[config.mk]
export PLATFORM = asap7
export DESIGN_NAME = key_expand
export DESIGN_NICKNAME = d
export VERILOG_FILES = /design/src/rtl/key_expand_pkg.sv /design/src/rtl/key_expand_round.sv /design/src/rtl/key_expand.sv
export SDC_FILE = /design/constraint.sdc
export NUM_CORES = 2
export LEC_CHECK = 0
export BUFFER_PORTS_ARGS = -buffer_cell BUFx3_ASAP7_75t_R
export CORE_UTILIZATION = 56
export CORNER = TC
export CTS_BUF_LIST = BUFx8_ASAP7_75t_R
export CTS_CLUSTER_SIZE = 20
export DETAILED_ROUTE_END_ITERATION = 8
export GPL_TIMING_DRIVEN = 0
export PLACE_DENSITY = 0.88
export SLEW_MARGIN = 10
export SYNTH_ARGS = -nofsm -noshare
export SYNTH_HDL_FRONTEND = slang
export SYNTH_SLANG_ARGS = --single-unit
[constraint.sdc]
# times in ps, capacitances in fF
create_clock -name clk -period 643 [get_ports clk]
set_clock_uncertainty 20 [all_clocks]
set_input_delay 64.3 -clock clk [delete_from_list [all_inputs] [get_ports clk]]
set_output_delay 64.3 -clock clk [all_outputs]
set_load 1 [all_outputs]
[src/rtl/key_expand_pkg.sv]
// Shared AES-128 sizing constants and byte/word/S-box helpers for the key schedule.
package key_expand_pkg;

  localparam int BYTE_S = 8;
  localparam int WORD_S = 32;
  localparam int KEY_S  = 128;
  localparam int BLK_S  = 128;
  localparam int NK     = 4;
  localparam int NR     = 10;

  localparam logic [3:0] NR_IDX    = 4'(NR);
  localparam logic [7:0] RCON_SEED = 8'h01;

  localparam logic [7:0] SBOX [256] = '{
    8'h63, 8'h7c, 8'h77, 8'h7b, 8'hf2, 8'h6b, 8'h6f, 8'hc5, 8'h30, 8'h01, 8'h67, 8'h2b, 8'hfe, 8'hd7, 8'hab, 8'h76,
    8'hca, 8'h82, 8'hc9, 8'h7d, 8'hfa, 8'h59, 8'h47, 8'hf0, 8'had, 8'hd4, 8'ha2, 8'haf, 8'h9c, 8'ha4, 8'h72, 8'hc0,
    8'hb7, 8'hfd, 8'h93, 8'h26, 8'h36, 8'h3f, 8'hf7, 8'hcc, 8'h34, 8'ha5, 8'he5, 8'hf1, 8'h71, 8'hd8, 8'h31, 8'h15,
    8'h04, 8'hc7, 8'h23, 8'hc3, 8'h18, 8'h96, 8'h05, 8'h9a, 8'h07, 8'h12, 8'h80, 8'he2, 8'heb, 8'h27, 8'hb2, 8'h75,
    8'h09, 8'h83, 8'h2c, 8'h1a, 8'h1b, 8'h6e, 8'h5a, 8'ha0, 8'h52, 8'h3b, 8'hd6, 8'hb3, 8'h29, 8'he3, 8'h2f, 8'h84,
    8'h53, 8'hd1, 8'h00, 8'hed, 8'h20, 8'hfc, 8'hb1, 8'h5b, 8'h6a, 8'hcb, 8'hbe, 8'h39, 8'h4a, 8'h4c, 8'h58, 8'hcf,
    8'hd0, 8'hef, 8'haa, 8'hfb, 8'h43, 8'h4d, 8'h33, 8'h85, 8'h45, 8'hf9, 8'h02, 8'h7f, 8'h50, 8'h3c, 8'h9f, 8'ha8,
    8'h51, 8'ha3, 8'h40, 8'h8f, 8'h92, 8'h9d, 8'h38, 8'hf5, 8'hbc, 8'hb6, 8'hda, 8'h21, 8'h10, 8'hff, 8'hf3, 8'hd2,
    8'hcd, 8'h0c, 8'h13, 8'hec, 8'h5f, 8'h97, 8'h44, 8'h17, 8'hc4, 8'ha7, 8'h7e, 8'h3d, 8'h64, 8'h5d, 8'h19, 8'h73,
    8'h60, 8'h81, 8'h4f, 8'hdc, 8'h22, 8'h2a, 8'h90, 8'h88, 8'h46, 8'hee, 8'hb8, 8'h14, 8'hde, 8'h5e, 8'h0b, 8'hdb,
    8'he0, 8'h32, 8'h3a, 8'h0a, 8'h49, 8'h06, 8'h24, 8'h5c, 8'hc2, 8'hd3, 8'hac, 8'h62, 8'h91, 8'h95, 8'he4, 8'h79,
    8'he7, 8'hc8, 8'h37, 8'h6d, 8'h8d, 8'hd5, 8'h4e, 8'ha9, 8'h6c, 8'h56, 8'hf4, 8'hea, 8'h65, 8'h7a, 8'hae, 8'h08,
    8'hba, 8'h78, 8'h25, 8'h2e, 8'h1c, 8'ha6, 8'hb4, 8'hc6, 8'he8, 8'hdd, 8'h74, 8'h1f, 8'h4b, 8'hbd, 8'h8b, 8'h8a,
    8'h70, 8'h3e, 8'hb5, 8'h66, 8'h48, 8'h03, 8'hf6, 8'h0e, 8'h61, 8'h35, 8'h57, 8'hb9, 8'h86, 8'hc1, 8'h1d, 8'h9e,
    8'he1, 8'hf8, 8'h98, 8'h11, 8'h69, 8'hd9, 8'h8e, 8'h94, 8'h9b, 8'h1e, 8'h87, 8'he9, 8'hce, 8'h55, 8'h28, 8'hdf,
    8'h8c, 8'ha1, 8'h89, 8'h0d, 8'hbf, 8'he6, 8'h42, 8'h68, 8'h41, 8'h99, 8'h2d, 8'h0f, 8'hb0, 8'h54, 8'hbb, 8'h16
  };

  function automatic logic [BYTE_S-1:0] get_sbox(input logic [BYTE_S-1:0] b);
    return SBOX[b];
  endfunction

  function automatic logic [BYTE_S-1:0] get_byte(input logic [WORD_S-1:0] w, input int i);
    return w[i*BYTE_S +: BYTE_S];
  endfunction

  function automatic logic [WORD_S-1:0] get_word(input logic [KEY_S-1:0] k, input int i);
    return k[i*WORD_S +: WORD_S];
  endfunction

  // Multiply by x in GF(2^8); wraps 0x80 to 0x1b.
  function automatic logic [BYTE_S-1:0] xtime(input logic [BYTE_S-1:0] b);
    return {b[6:0], 1'b0} ^ (b[7] ? 8'h1b : 8'h00);
  endfunction

endpackage

[src/rtl/key_expand_round.sv]
// One AES-128 key-schedule step: derives round key r+1 from round key r and its rcon.
module key_expand_round
  import key_expand_pkg::*;
(
  input  logic [KEY_S-1:0]  prev_key,
  input  logic [BYTE_S-1:0] rcon,
  output logic [KEY_S-1:0]  next_key
);

  logic [WORD_S-1:0] w3;
  logic [WORD_S-1:0] rot;
  logic [WORD_S-1:0] t;
  logic [WORD_S-1:0] n0, n1, n2, n3;

  // NOTE: every always_comb output gets a value on every path, so no latch is inferred.
  always_comb begin
    w3  = get_word(prev_key, 3);
    rot = {get_byte(w3, 0), get_byte(w3, 3), get_byte(w3, 2), get_byte(w3, 1)};
    t   = {get_sbox(get_byte(rot, 3)), get_sbox(get_byte(rot, 2)),
           get_sbox(get_byte(rot, 1)), get_sbox(get_byte(rot, 0)) ^ rcon};
    n0  = get_word(prev_key, 0) ^ t;
    n1  = get_word(prev_key, 1) ^ n0;
    n2  = get_word(prev_key, 2) ^ n1;
    n3  = w3 ^ n2;
    next_key = {n3, n2, n1, n0};
  end

endmodule

[src/rtl/key_expand.sv]
// AES-128 key expansion: iterative schedule build into a register array with indexed read-out.
module key_expand
  import key_expand_pkg::*;
(
  input  logic              clk,
  input  logic              reset_n,
  input  logic [KEY_S-1:0]  key_in,
  input  logic              key_valid,
  output logic              key_ready,
  input  logic [NK-1:0]     round_key_no,
  output logic [KEY_S-1:0]  round_key,
  output logic              keys_valid
);

  localparam logic [1:0] ST_IDLE   = 2'd0;
  localparam logic [1:0] ST_EXPAND = 2'd1;
  localparam logic [1:0] ST_DONE   = 2'd2;

  logic [1:0]        state;
  logic [3:0]        cnt;
  logic [BYTE_S-1:0] rcon;
  logic [KEY_S-1:0]  sched [NR+1];
  logic [KEY_S-1:0]  prev_key;
  logic [KEY_S-1:0]  next_key;

  assign key_ready = (state != ST_EXPAND);
  assign prev_key  = (cnt == 4'd0) ? '0 : sched[cnt - 4'd1];

  key_expand_round u_round (
    .prev_key (prev_key),
    .rcon     (rcon),
    .next_key (next_key)
  );

  // NOTE: the schedule array is cleared on reset so an aborted expansion never leaks old keys.
  always_ff @(posedge clk or negedge reset_n) begin
    if (!reset_n) begin
      state      <= ST_IDLE;
      cnt        <= 4'd0;
      rcon       <= RCON_SEED;
      keys_valid <= 1'b0;
      round_key  <= '0;
      for (int i = 0; i <= NR; i++) sched[i] <= '0;
    end else begin
      // NOTE: non-blocking writes mean this read sees the schedule from before any same-edge update.
      round_key <= (round_key_no > NR_IDX) ? '0 : sched[round_key_no];

      case (state)
        ST_IDLE, ST_DONE: begin
          if (key_valid) begin
            sched[0]   <= key_in;
            rcon       <= RCON_SEED;
            cnt        <= 4'd1;
            keys_valid <= 1'b0;
            state      <= ST_EXPAND;
          end
        end
        ST_EXPAND: begin
          sched[cnt] <= next_key;
          rcon       <= xtime(rcon);
          if (cnt == NR_IDX) begin
            state      <= ST_DONE;
            keys_valid <= 1'b1;
          end else begin
            cnt <= cnt + 4'd1;
          end
        end
        default: state <= ST_IDLE;
      endcase
    end
  end

endmodule

[asap7_excerpts/config.mk]
# Excerpt of asap7/config.mk
# The design's config.mk overrides what is set with ?=.
export DONT_USE_CELLS          = *x1p*_ASAP7* *xp*_ASAP7*
export DONT_USE_CELLS          += SDF* ICG*
export IO_PLACER_H             ?= M4
export IO_PLACER_V             ?= M5
export PLACE_DENSITY ?= 0.60
export MIN_ROUTING_LAYER       ?= M2
export MIN_CLK_ROUTING_LAYER   ?= M4
export MAX_ROUTING_LAYER       ?= M7
[asap7_excerpts/tech.lef]
# Excerpt of asap7/lef/asap7_tech_1x_201209.lef
LAYER M1
  TYPE ROUTING ;
  DIRECTION VERTICAL ;
  PITCH 0.036 ;
  WIDTH 0.018 ;
END M1
LAYER M2
  TYPE ROUTING ;
  DIRECTION HORIZONTAL ;
  WIDTH 0.018 ;
  PITCH 0.045 0.036 ;
END M2
LAYER M3
  TYPE ROUTING ;
  DIRECTION VERTICAL ;
  PITCH 0.036 ;
  WIDTH 0.018 ;
END M3
LAYER M4
  TYPE ROUTING ;
  DIRECTION HORIZONTAL ;
  PITCH 0.048 ;
  WIDTH 0.024 ;
END M4
LAYER M5
  TYPE ROUTING ;
  DIRECTION VERTICAL ;
  PITCH 0.048 ;
  WIDTH 0.024 ;
END M5
LAYER M6
  TYPE ROUTING ;
  DIRECTION HORIZONTAL ;
  PITCH 0.064 ;
  WIDTH 0.032 ;
END M6
LAYER M7
  TYPE ROUTING ;
  DIRECTION VERTICAL ;
  PITCH 0.064 ;
  WIDTH 0.032 ;
  TYPE ROUTING ;
  DIRECTION VERTICAL ;
END M7
# Excerpt of asap7/lef/asap7sc7p5t_28_R_1x_220121a.lef
SITE asap7sc7p5t
  CLASS CORE ;
  SIZE 0.054 BY 0.270 ;
END asap7sc7p5t
[asap7_excerpts/setRC.tcl]
# Excerpt of asap7/setRC.tcl
# Resistance in kohm and capacitance in fF, per um of wire. Final timing uses extracted values instead.
set_layer_rc -layer M2 -resistance 4.62311E-02 -capacitance 1.84542E-01
set_layer_rc -layer M3 -resistance 3.63251E-02 -capacitance 1.53955E-01
set_layer_rc -layer M4 -resistance 2.03083E-02 -capacitance 1.89434E-01
set_layer_rc -layer M5 -resistance 1.93005E-02 -capacitance 1.71593E-01
set_layer_rc -layer M6 -resistance 1.18619E-02 -capacitance 1.76146E-01
set_layer_rc -layer M7 -resistance 1.25311E-02 -capacitance 1.47030E-01
set_wire_rc -signal -resistance 3.23151E-02 -capacitance 1.73323E-01
set_wire_rc -clock -resistance 5.13971E-02 -capacitance 1.44549E-01
[asap7_excerpts/cells.lib]
/* An excerpt, not the whole library; the values are those that the flow read. It holds, for a
   selection of cell families, the type with the most instances after synthesis. It also covers part
   of the worst setup path after layout. Some of that path's arcs have their delay table, with only
   the index points near the path's slews and loads. Of an arc's conditions, only those that set its
   delay on the path are kept. The other tables are samples, cut to their first index points. All
   files have the units and conditions of the first. Everything else is left out. */
/* asap7/lib/NLDM/asap7sc7p5t_AO_RVT_TT_nldm_211120.lib.gz */
library (asap7sc7p5t_AO_RVT_TT_nldm_211120) {
  delay_model : table_lookup;
  capacitive_load_unit (1,ff);
  leakage_power_unit : "1pW";
  time_unit : "1ps";
  voltage_unit : "1V";
  input_threshold_pct_fall : 50;
  input_threshold_pct_rise : 50;
  nom_temperature : 25;
  nom_voltage : 0.7;
  output_threshold_pct_fall : 50;
  output_threshold_pct_rise : 50;
  slew_lower_threshold_pct_fall : 10;
  slew_lower_threshold_pct_rise : 10;
  slew_upper_threshold_pct_fall : 90;
  slew_upper_threshold_pct_rise : 90;
  operating_conditions (PVT_0P7V_25C) {
    process : 1;
    temperature : 25;
    voltage : 0.7;
  }
  lu_table_template (delay_template_7x7_x1) {
    variable_1 : input_net_transition;
    variable_2 : total_output_net_capacitance;
  }
  cell (AO21x1_ASAP7_75t_R) {
    area : 0.08748;
    leakage_power () {
      value : 121.333;
    }
    pin (Y) {
      direction : output;
      function : "(A1 * A2) + (B)";
      timing () {
        related_pin : "B";
        timing_sense : positive_unate;
        timing_type : combinational;
        when : "(!A1 * A2)";
        cell_fall (delay_template_7x7_x1) {
          index_1 ("20, 40");
          index_2 ("0.72, 1.44, 2.88");
          values ( \
            "24.6174, 27.6486, 32.9208", \
            "28.9417, 32.0751, 37.433" \
          );
        }
      }
    }
    pin (A1) {
      direction : input;
      capacitance : 0.556025;
    }
    pin (A2) {
      direction : input;
      capacitance : 0.57002;
    }
    pin (B) {
      direction : input;
      capacitance : 0.570737;
    }
  }
}
/* asap7/lib/NLDM/asap7sc7p5t_INVBUF_RVT_TT_nldm_220122.lib.gz */
library (asap7sc7p5t_INVBUF_RVT_TT_nldm_211120) {
  lu_table_template (delay_template_7x7_x1) {
    variable_1 : input_net_transition;
    variable_2 : total_output_net_capacitance;
  }
  cell (BUFx2_ASAP7_75t_R) {
    area : 0.0729;
    leakage_power () {
      value : 136.426;
    }
    pin (Y) {
      direction : output;
      function : "A";
    }
    pin (A) {
      direction : input;
      capacitance : 0.534279;
    }
  }
  cell (BUFx6f_ASAP7_75t_R) {
    area : 0.1458;
    pin (Y) {
      direction : output;
      function : "A";
      timing () {
        related_pin : "A";
        timing_sense : positive_unate;
        timing_type : combinational;
        cell_rise (delay_template_7x7_x1) {
          index_1 ("40, 80");
          index_2 ("5.76, 11.52");
          values ( \
            "27.1907, 31.4782", \
            "34.1041, 38.4662" \
          );
        }
      }
    }
    pin (A) {
      direction : input;
      capacitance : 1.20287;
    }
  }
}
/* asap7/lib/NLDM/asap7sc7p5t_OA_RVT_TT_nldm_211120.lib.gz */
library (asap7sc7p5t_OA_RVT_TT_nldm_211120) {
  cell (OA211x2_ASAP7_75t_R) {
    area : 0.11664;
    leakage_power () {
      value : 158.446;
    }
    pin (Y) {
      direction : output;
      function : "(A1 * B * C) + (A2 * B * C)";
    }
    pin (A1) {
      direction : input;
      capacitance : 0.488092;
    }
    pin (A2) {
      direction : input;
      capacitance : 0.516908;
    }
    pin (B) {
      direction : input;
      capacitance : 0.393812;
    }
    pin (C) {
      direction : input;
      capacitance : 0.404454;
    }
  }
}
/* asap7/lib/NLDM/asap7sc7p5t_SEQ_RVT_TT_nldm_220123.lib */
library (asap7sc7p5t_SEQ_RVT_TT_nldm_220123) {
  lu_table_template (delay_template_7x7) {
    variable_1 : input_net_transition;
    variable_2 : total_output_net_capacitance;
  }
  power_lut_template (passive_power_template_7x1) {
    variable_1 : input_transition_time;
  }
  cell (DFFASRHQNx1_ASAP7_75t_R) {
    area : 0.37908;
    leakage_power () {
      value : 288.555;
    }
    pin (QN) {
      direction : output;
      function : "IQN";
      timing () {
        related_pin : "CLK";
        timing_sense : non_unate;
        timing_type : rising_edge;
        cell_rise (delay_template_7x7) {
          index_1 ("10, 20");
          index_2 ("1.44, 2.88, 5.76");
          values ( \
            "58.1956, 66.7304, 80.8384", \
            "61.5683, 70.0939, 84.197" \
          );
        }
      }
    }
    pin (CLK) {
      direction : input;
      capacitance : 0.462899;
      internal_power () {
        when : "(!D * !RESETN * !SETN * !QN)";
        rise_power (passive_power_template_7x1) {
          index_1 ("5, 10, 20");
          values ( \
            "0.267014, 0.264108, 0.259228" \
          );
        }
      }
    }
    pin (D) {
      direction : input;
      capacitance : 0.561679;
    }
    pin (RESETN) {
      direction : input;
      capacitance : 0.73979;
    }
    pin (SETN) {
      direction : input;
      capacitance : 1.07945;
    }
    ff (IQN,IQNN) {
      clear : "!SETN";
      clocked_on : "CLK";
      next_state : "!D";
      preset : "!RESETN";
    }
  }
}
/* asap7/lib/NLDM/asap7sc7p5t_SIMPLE_RVT_TT_nldm_211120.lib.gz */
library (asap7sc7p5t_SIMPLE_RVT_TT_nldm_211120) {
  lu_table_template (delay_template_7x7_x1) {
    variable_1 : input_net_transition;
    variable_2 : total_output_net_capacitance;
  }
  power_lut_template (power_template_7x7_x1) {
    variable_1 : input_transition_time;
    variable_2 : total_output_net_capacitance;
  }
  cell (AND3x1_ASAP7_75t_R) {
    area : 0.08748;
    pin (Y) {
      direction : output;
      function : "(A * B * C)";
      timing () {
        related_pin : "A";
        timing_sense : positive_unate;
        timing_type : combinational;
        cell_rise (delay_template_7x7_x1) {
          index_1 ("40, 80");
          index_2 ("0.72, 1.44");
          values ( \
            "30.938, 34.7693", \
            "37.527, 41.366" \
          );
        }
      }
    }
    pin (A) {
      direction : input;
      capacitance : 0.589755;
    }
    pin (B) {
      direction : input;
      capacitance : 0.553015;
    }
    pin (C) {
      direction : input;
      capacitance : 0.55229;
    }
  }
  cell (NAND2x1_ASAP7_75t_R) {
    area : 0.08748;
    leakage_power () {
      value : 91.2355;
    }
    pin (Y) {
      direction : output;
      function : "(!A) + (!B)";
      internal_power () {
        related_pin : "B";
        rise_power (power_template_7x7_x1) {
          index_1 ("5, 10, 20");
          index_2 ("0.72, 1.44, 2.88");
          values ( \
            "0.193895, 0.201608, 0.207855", \
            "0.186267, 0.19231, 0.1993", \
            "0.178721, 0.183319, 0.190284" \
          );
        }
      }
    }
    pin (A) {
      direction : input;
      capacitance : 0.990183;
    }
    pin (B) {
      direction : input;
      capacitance : 0.990331;
    }
  }
}
# == Use of the excerpt's cells after synthesis ==
# synth_cell_usage
cell_type,count,area_um2
NAND2x1,1911,167.174
DFFASRHQNx1,1551,587.953
AO21x1,1394,121.947
OA211x2,1164,135.769
BUFx2,1156,84.272
AND3x1,291,25.457
BUFx6f,9,1.312
other types (43),5156,492.265
total,12632,1616.149

# == Cell delays on the worst setup path of the routed design ==
# Loads are pin plus wire capacitance. Wire resistance can move a delay away from a plain table lookup.
# layout_path_start
path_kind,register -> register
launch_clock_arrival_ps,135.7
# layout_path_arcs
cell_type,arc,edges,input_wire_delay_ps,in_slew_ps,fanout,load_fF,arc_delay_ps,t_out_ps
DFFASRHQNx1,CLK to QN,rise to rise,0.0,16.5,2,3.86,73.3,209.0
BUFx6f,A to Y,rise to rise,1.1,49.2,4,6.00,28.5,238.6
BUFx2,A to Y,rise to rise,1.6,15.4,10,14.13,44.3,284.4
BUFx2,A to Y,rise to rise,5.4,72.2,10,16.49,61.2,351.0
BUFx3,A to Y,rise to rise,7.0,85.3,10,22.68,59.5,417.6
BUFx3,A to Y,rise to rise,7.1,80.0,10,15.31,51.4,476.1
BUFx2,A to Y,rise to rise,0.6,52.8,10,18.40,62.8,539.5
BUFx2,A to Y,rise to rise,1.6,90.3,10,15.86,63.7,604.8
AND3x1,A to Y,rise to rise,3.1,79.9,1,0.61,36.9,644.7
BUFx2,A to Y,rise to rise,0.0,13.1,6,10.19,37.3,682.1
BUFx2,A to Y,rise to rise,3.0,51.7,10,20.42,65.6,750.7
BUFx2,A to Y,rise to rise,7.4,102.3,10,16.89,68.2,826.3
NOR2x1,B to Y,rise to fall,2.0,83.5,1,1.23,24.5,852.9
AO21x1,B to Y,fall to fall,0.2,26.2,1,0.86,26.5,879.5
# layout_capture
arrival_time_ps,879.6
required_time_ps,746.7
setup_slack_ps,-133.0

==> results.py <==
metrics = {
    "outcome": {
        "run_status": "complete, but fails checks",
        "failing_checks": "slew limit, setup timing",
    },
    "routing": {
        "dr_wl_m4_um": 21620,
        "drt.antenna.violating_nets": 0,
        "maxUsedRoutingLayer": "M7",
        "drc": 0,
        "route.vias.total": 170300,
        "routed_wire_length_um": 78750,
        "wire_per_inst_um": 4.840,
        "viasPerCell": 10.47,
        "detail_route.first_pass.iterations": 9,
        "detail_route.wirelength.m2_um": 13880,
        "dr.first_iter.drc_count": 8885,
        "detailroute.wirelength.m3_um": 30380,
    },
    "sta": {
        "timing.final.setup_violations": 1411,
        "part_of_the_cycle_the_worst_path_needs_pct": 120.7,
        "hold_violation_count_in_the_final_report": 0,
        "postLayoutSetupSlackWorst_ps": -133.0,
        "max_slew.worst_pin.slew_ps": 324.8,
        "setup_repair_after_global_routing_missed_its_margin": "true",
        "max_freq_ghz": 1.289,
        "tns_ps": -124123,
        "finalCriticalPeriod_ps": 776.0,
        "slew_headroom_pct": -1.493,
        "slew_violations": 10,
    },
    "layout": {
        "final_net_count": 15670,
        "antenna_cells": 0,
        "final_cells": 16270,
        "layout-drive-gt1-share_pct": 38.12,
        "layout-area-overhead-vs-synth_pct": 17.76,
    },
    "worst_setup_path": {
        "critPathCapture": "sched[750]",
        "timing.critical_path.arrival_ps": 880,
        "critical_path.startpoint_type": "register",
        "ff2ff_path_depth": 13,
        "critical_path.endpoint_type": "register",
        "critPathRequiredTime_ps": 747,
        "worst_r2r_endpoint": "sched[750]",
        "crit_path_max_fanout": 10,
        "setup.worst_path.start": "cnt[3]",
        "regToRegSetupSlack_ps": -133,
        "reg2reg_from": "cnt[3]",
        "path_class": "reg2reg",
    },
    "logic_synthesis": {
        "synthCells": 12630,
        "yosys_warnings": 1,
        "synth.largest_area_cell": "DFFASRHQNx1",
        "ys_ff_latch": 1551,
        "synth_top_cell_area_share_pct": 36.38,
        "ys_dominant_reg_cell": "DFFASRHQNx1",
        "netlist_area_um2": 1616,
        "synth_cell_type_count": 50,
        "yosys.cell_count.top_type": "NAND2x1",
        "post_synth.cell_area_avg_um2": 0.1279,
        "synth_async_sr_flop_share_pct": 100.0,
        "yosysSeqAreaShare_pct": 36.38,
        "ys_top_cells_by_area": "DFFASRHQNx1 (36%), NAND2x1 (10%), OA211x2 (8.4%)",
        "netlist_top_cells_count": "NAND2x1 (1911), DFFASRHQNx1 (1551), AO21x1 (1394)",
    },
    "cts": {
        "clock_latency_ps": 145,
        "cts.root.buffer_cell": "BUFx8",
        "cts.clk_slew.worst_paths_ps": 20,
        "clock-sinks": 1551,
        "ctsHtreeMaxLevel": 4,
        "max-clock-path-buffers": 4,
        "clock_tree_from_tritoncts": "done",
        "cts_buffers": 188,
    },
    "floorplanning": {
        "top_level_ports": 265,
        "die_width_um": 55.72,
        "placeableCoreArea_um2": 2870,
        "row_count": 198,
        "floorplan.die_area_um2": 3105,
        "die_y_um": 55.72,
        "initial_utilization_pct": 56.32,
    },
    "hold_path": {
        "holdCritPathClass": "in2reg",
        "min_delay_src": "key_in[45]",
    },
    "placement": {
        "dp_hpwl_um": 52540,
        "gpl.final_weighted_congestion": 0.8025,
        "placement.io_buffers": 263,
        "dp.cells": 15060,
    },
    "global_routing": {
        "grt.total_usage_pct": 28.61,
        "gr-total-overflow": 0,
        "first_pass_grt_wire_length_um": 101800,
        "largest_net_degree_at_the_start_of_global_routing": 122,
        "first_global_vias": 135700,
    },
    "flow_run": {
        "max_cap_viols": 0,
    },
}
-- critical path, cell delays in order, from the launching register on --
cell	delay (ps)
DFFASRHQNx1	73
BUFx6f	29
BUFx2	44
BUFx2	61
BUFx3	60
BUFx3	51
BUFx2	63
BUFx2	64
AND3x1	37
BUFx2	37
BUFx2	66
BUFx2	68
NOR2x1	25
AO21x1	27
-- kinds of logic (layout without fill, tap and decap cells) --
logic type,Yosys count,count (layout),share of synthesized area [%]
AO/OA/AOI/OAI,4459,4460,30.08
AND/OR/NAND/NOR,4235,4235,23.17
buffers and inverters,2187,3632,8.400
flip-flops,1551,1551,36.38
XOR/XNOR,193,239,1.919
adder cells (fa/ha/maj),6,6,0.04872
other,1,1551,0.002706
-- cells in the final DEF, fill, tap and decap left out, types with 127 or more instances in the layout --
cell / count
NAND2x1: 1870
DFFASRHQNx1: 1551
TIEHIx1: 1551
AO21x1: 1389
BUFx2: 1278
OA211x2: 1165
INVx1: 961
OA21x2: 954
AND2x2: 661
OR3x1: 627
BUFx3: 588
NOR2x1: 455
AND3x1: 287
AO32x1: 280
BUFx6f: 257
BUFx8: 238
OAI22x1: 145
AO221x1: 142
BUFx12f: 129
XNOR2x2: 127
-- per-layer routing --
layer,vias to the layer above,track usage [%]
M6,292,2.570
M3,29350,48.50
M2,80470,48.72
M7,-,0.5811
M4,9446,26.86
M1,48300,-
M5,2471,18.69
-- how the worst min path moves through the flow --
stage          cells past startpoint  slack (ps)          end
2_1_floorplan                      0          18      rcon[0]
3_3_place_gp                       1          37  sched[1281]
3_5_place_dp                       1          38  sched[1281]
4_1_cts                            7         0.2  sched[1370]
5_1_grt                            6           4  sched[1379]
6_report                           8           9  sched[1325]
-- cell type report --
class | count | area [um^2]
buffer | 1272 | 137.2
timing repair buffer | 1122 | 100.3
fill | 12710 | 966.3
multi-input combinational | 8940 | 906.2
tap | 596 | 17.38
tie | 1551 | 67.84
inverter | 908 | 39.80
clock buffer | 237 | 41.47
sequential | 1551 | 588.0
clock inverter | 93 | 5.059
-- timing repair --
item / CTS / global route
endpoints found under the hold margin: 369 / 0
setup buffers: 182 / 43
hold buffers: 582 / 0
endpoints found under the setup margin: 1415 / 1409
pin swaps: 181 / 97
cloned: 75 / 12
-- flip-flops by register name, summed over array words and instances, names as in the netlist --
name / count
keys_valid: 1
sched: 1408
rcon: 8
round_key: 128
state: 2
cnt: 4
-- metrics by stage --
stage	setup WS (ps)	utilization [%]	instance area, um^2	hold WS (ps)
floorplan	12.00	-	1684	17.63
global placement	-2295	60.09	1724	37.23
detailed placement	-353.2	60.33	1731	38.09
CTS	-86.87	65.95	1892	0.1987
global route	-104.6	66.33	1903	4.284
finish	-133.0	66.33	1903	9.272
Power is not shown: default switching activity piles up to over one toggle a cycle in this logic, so the estimate is an artifact.
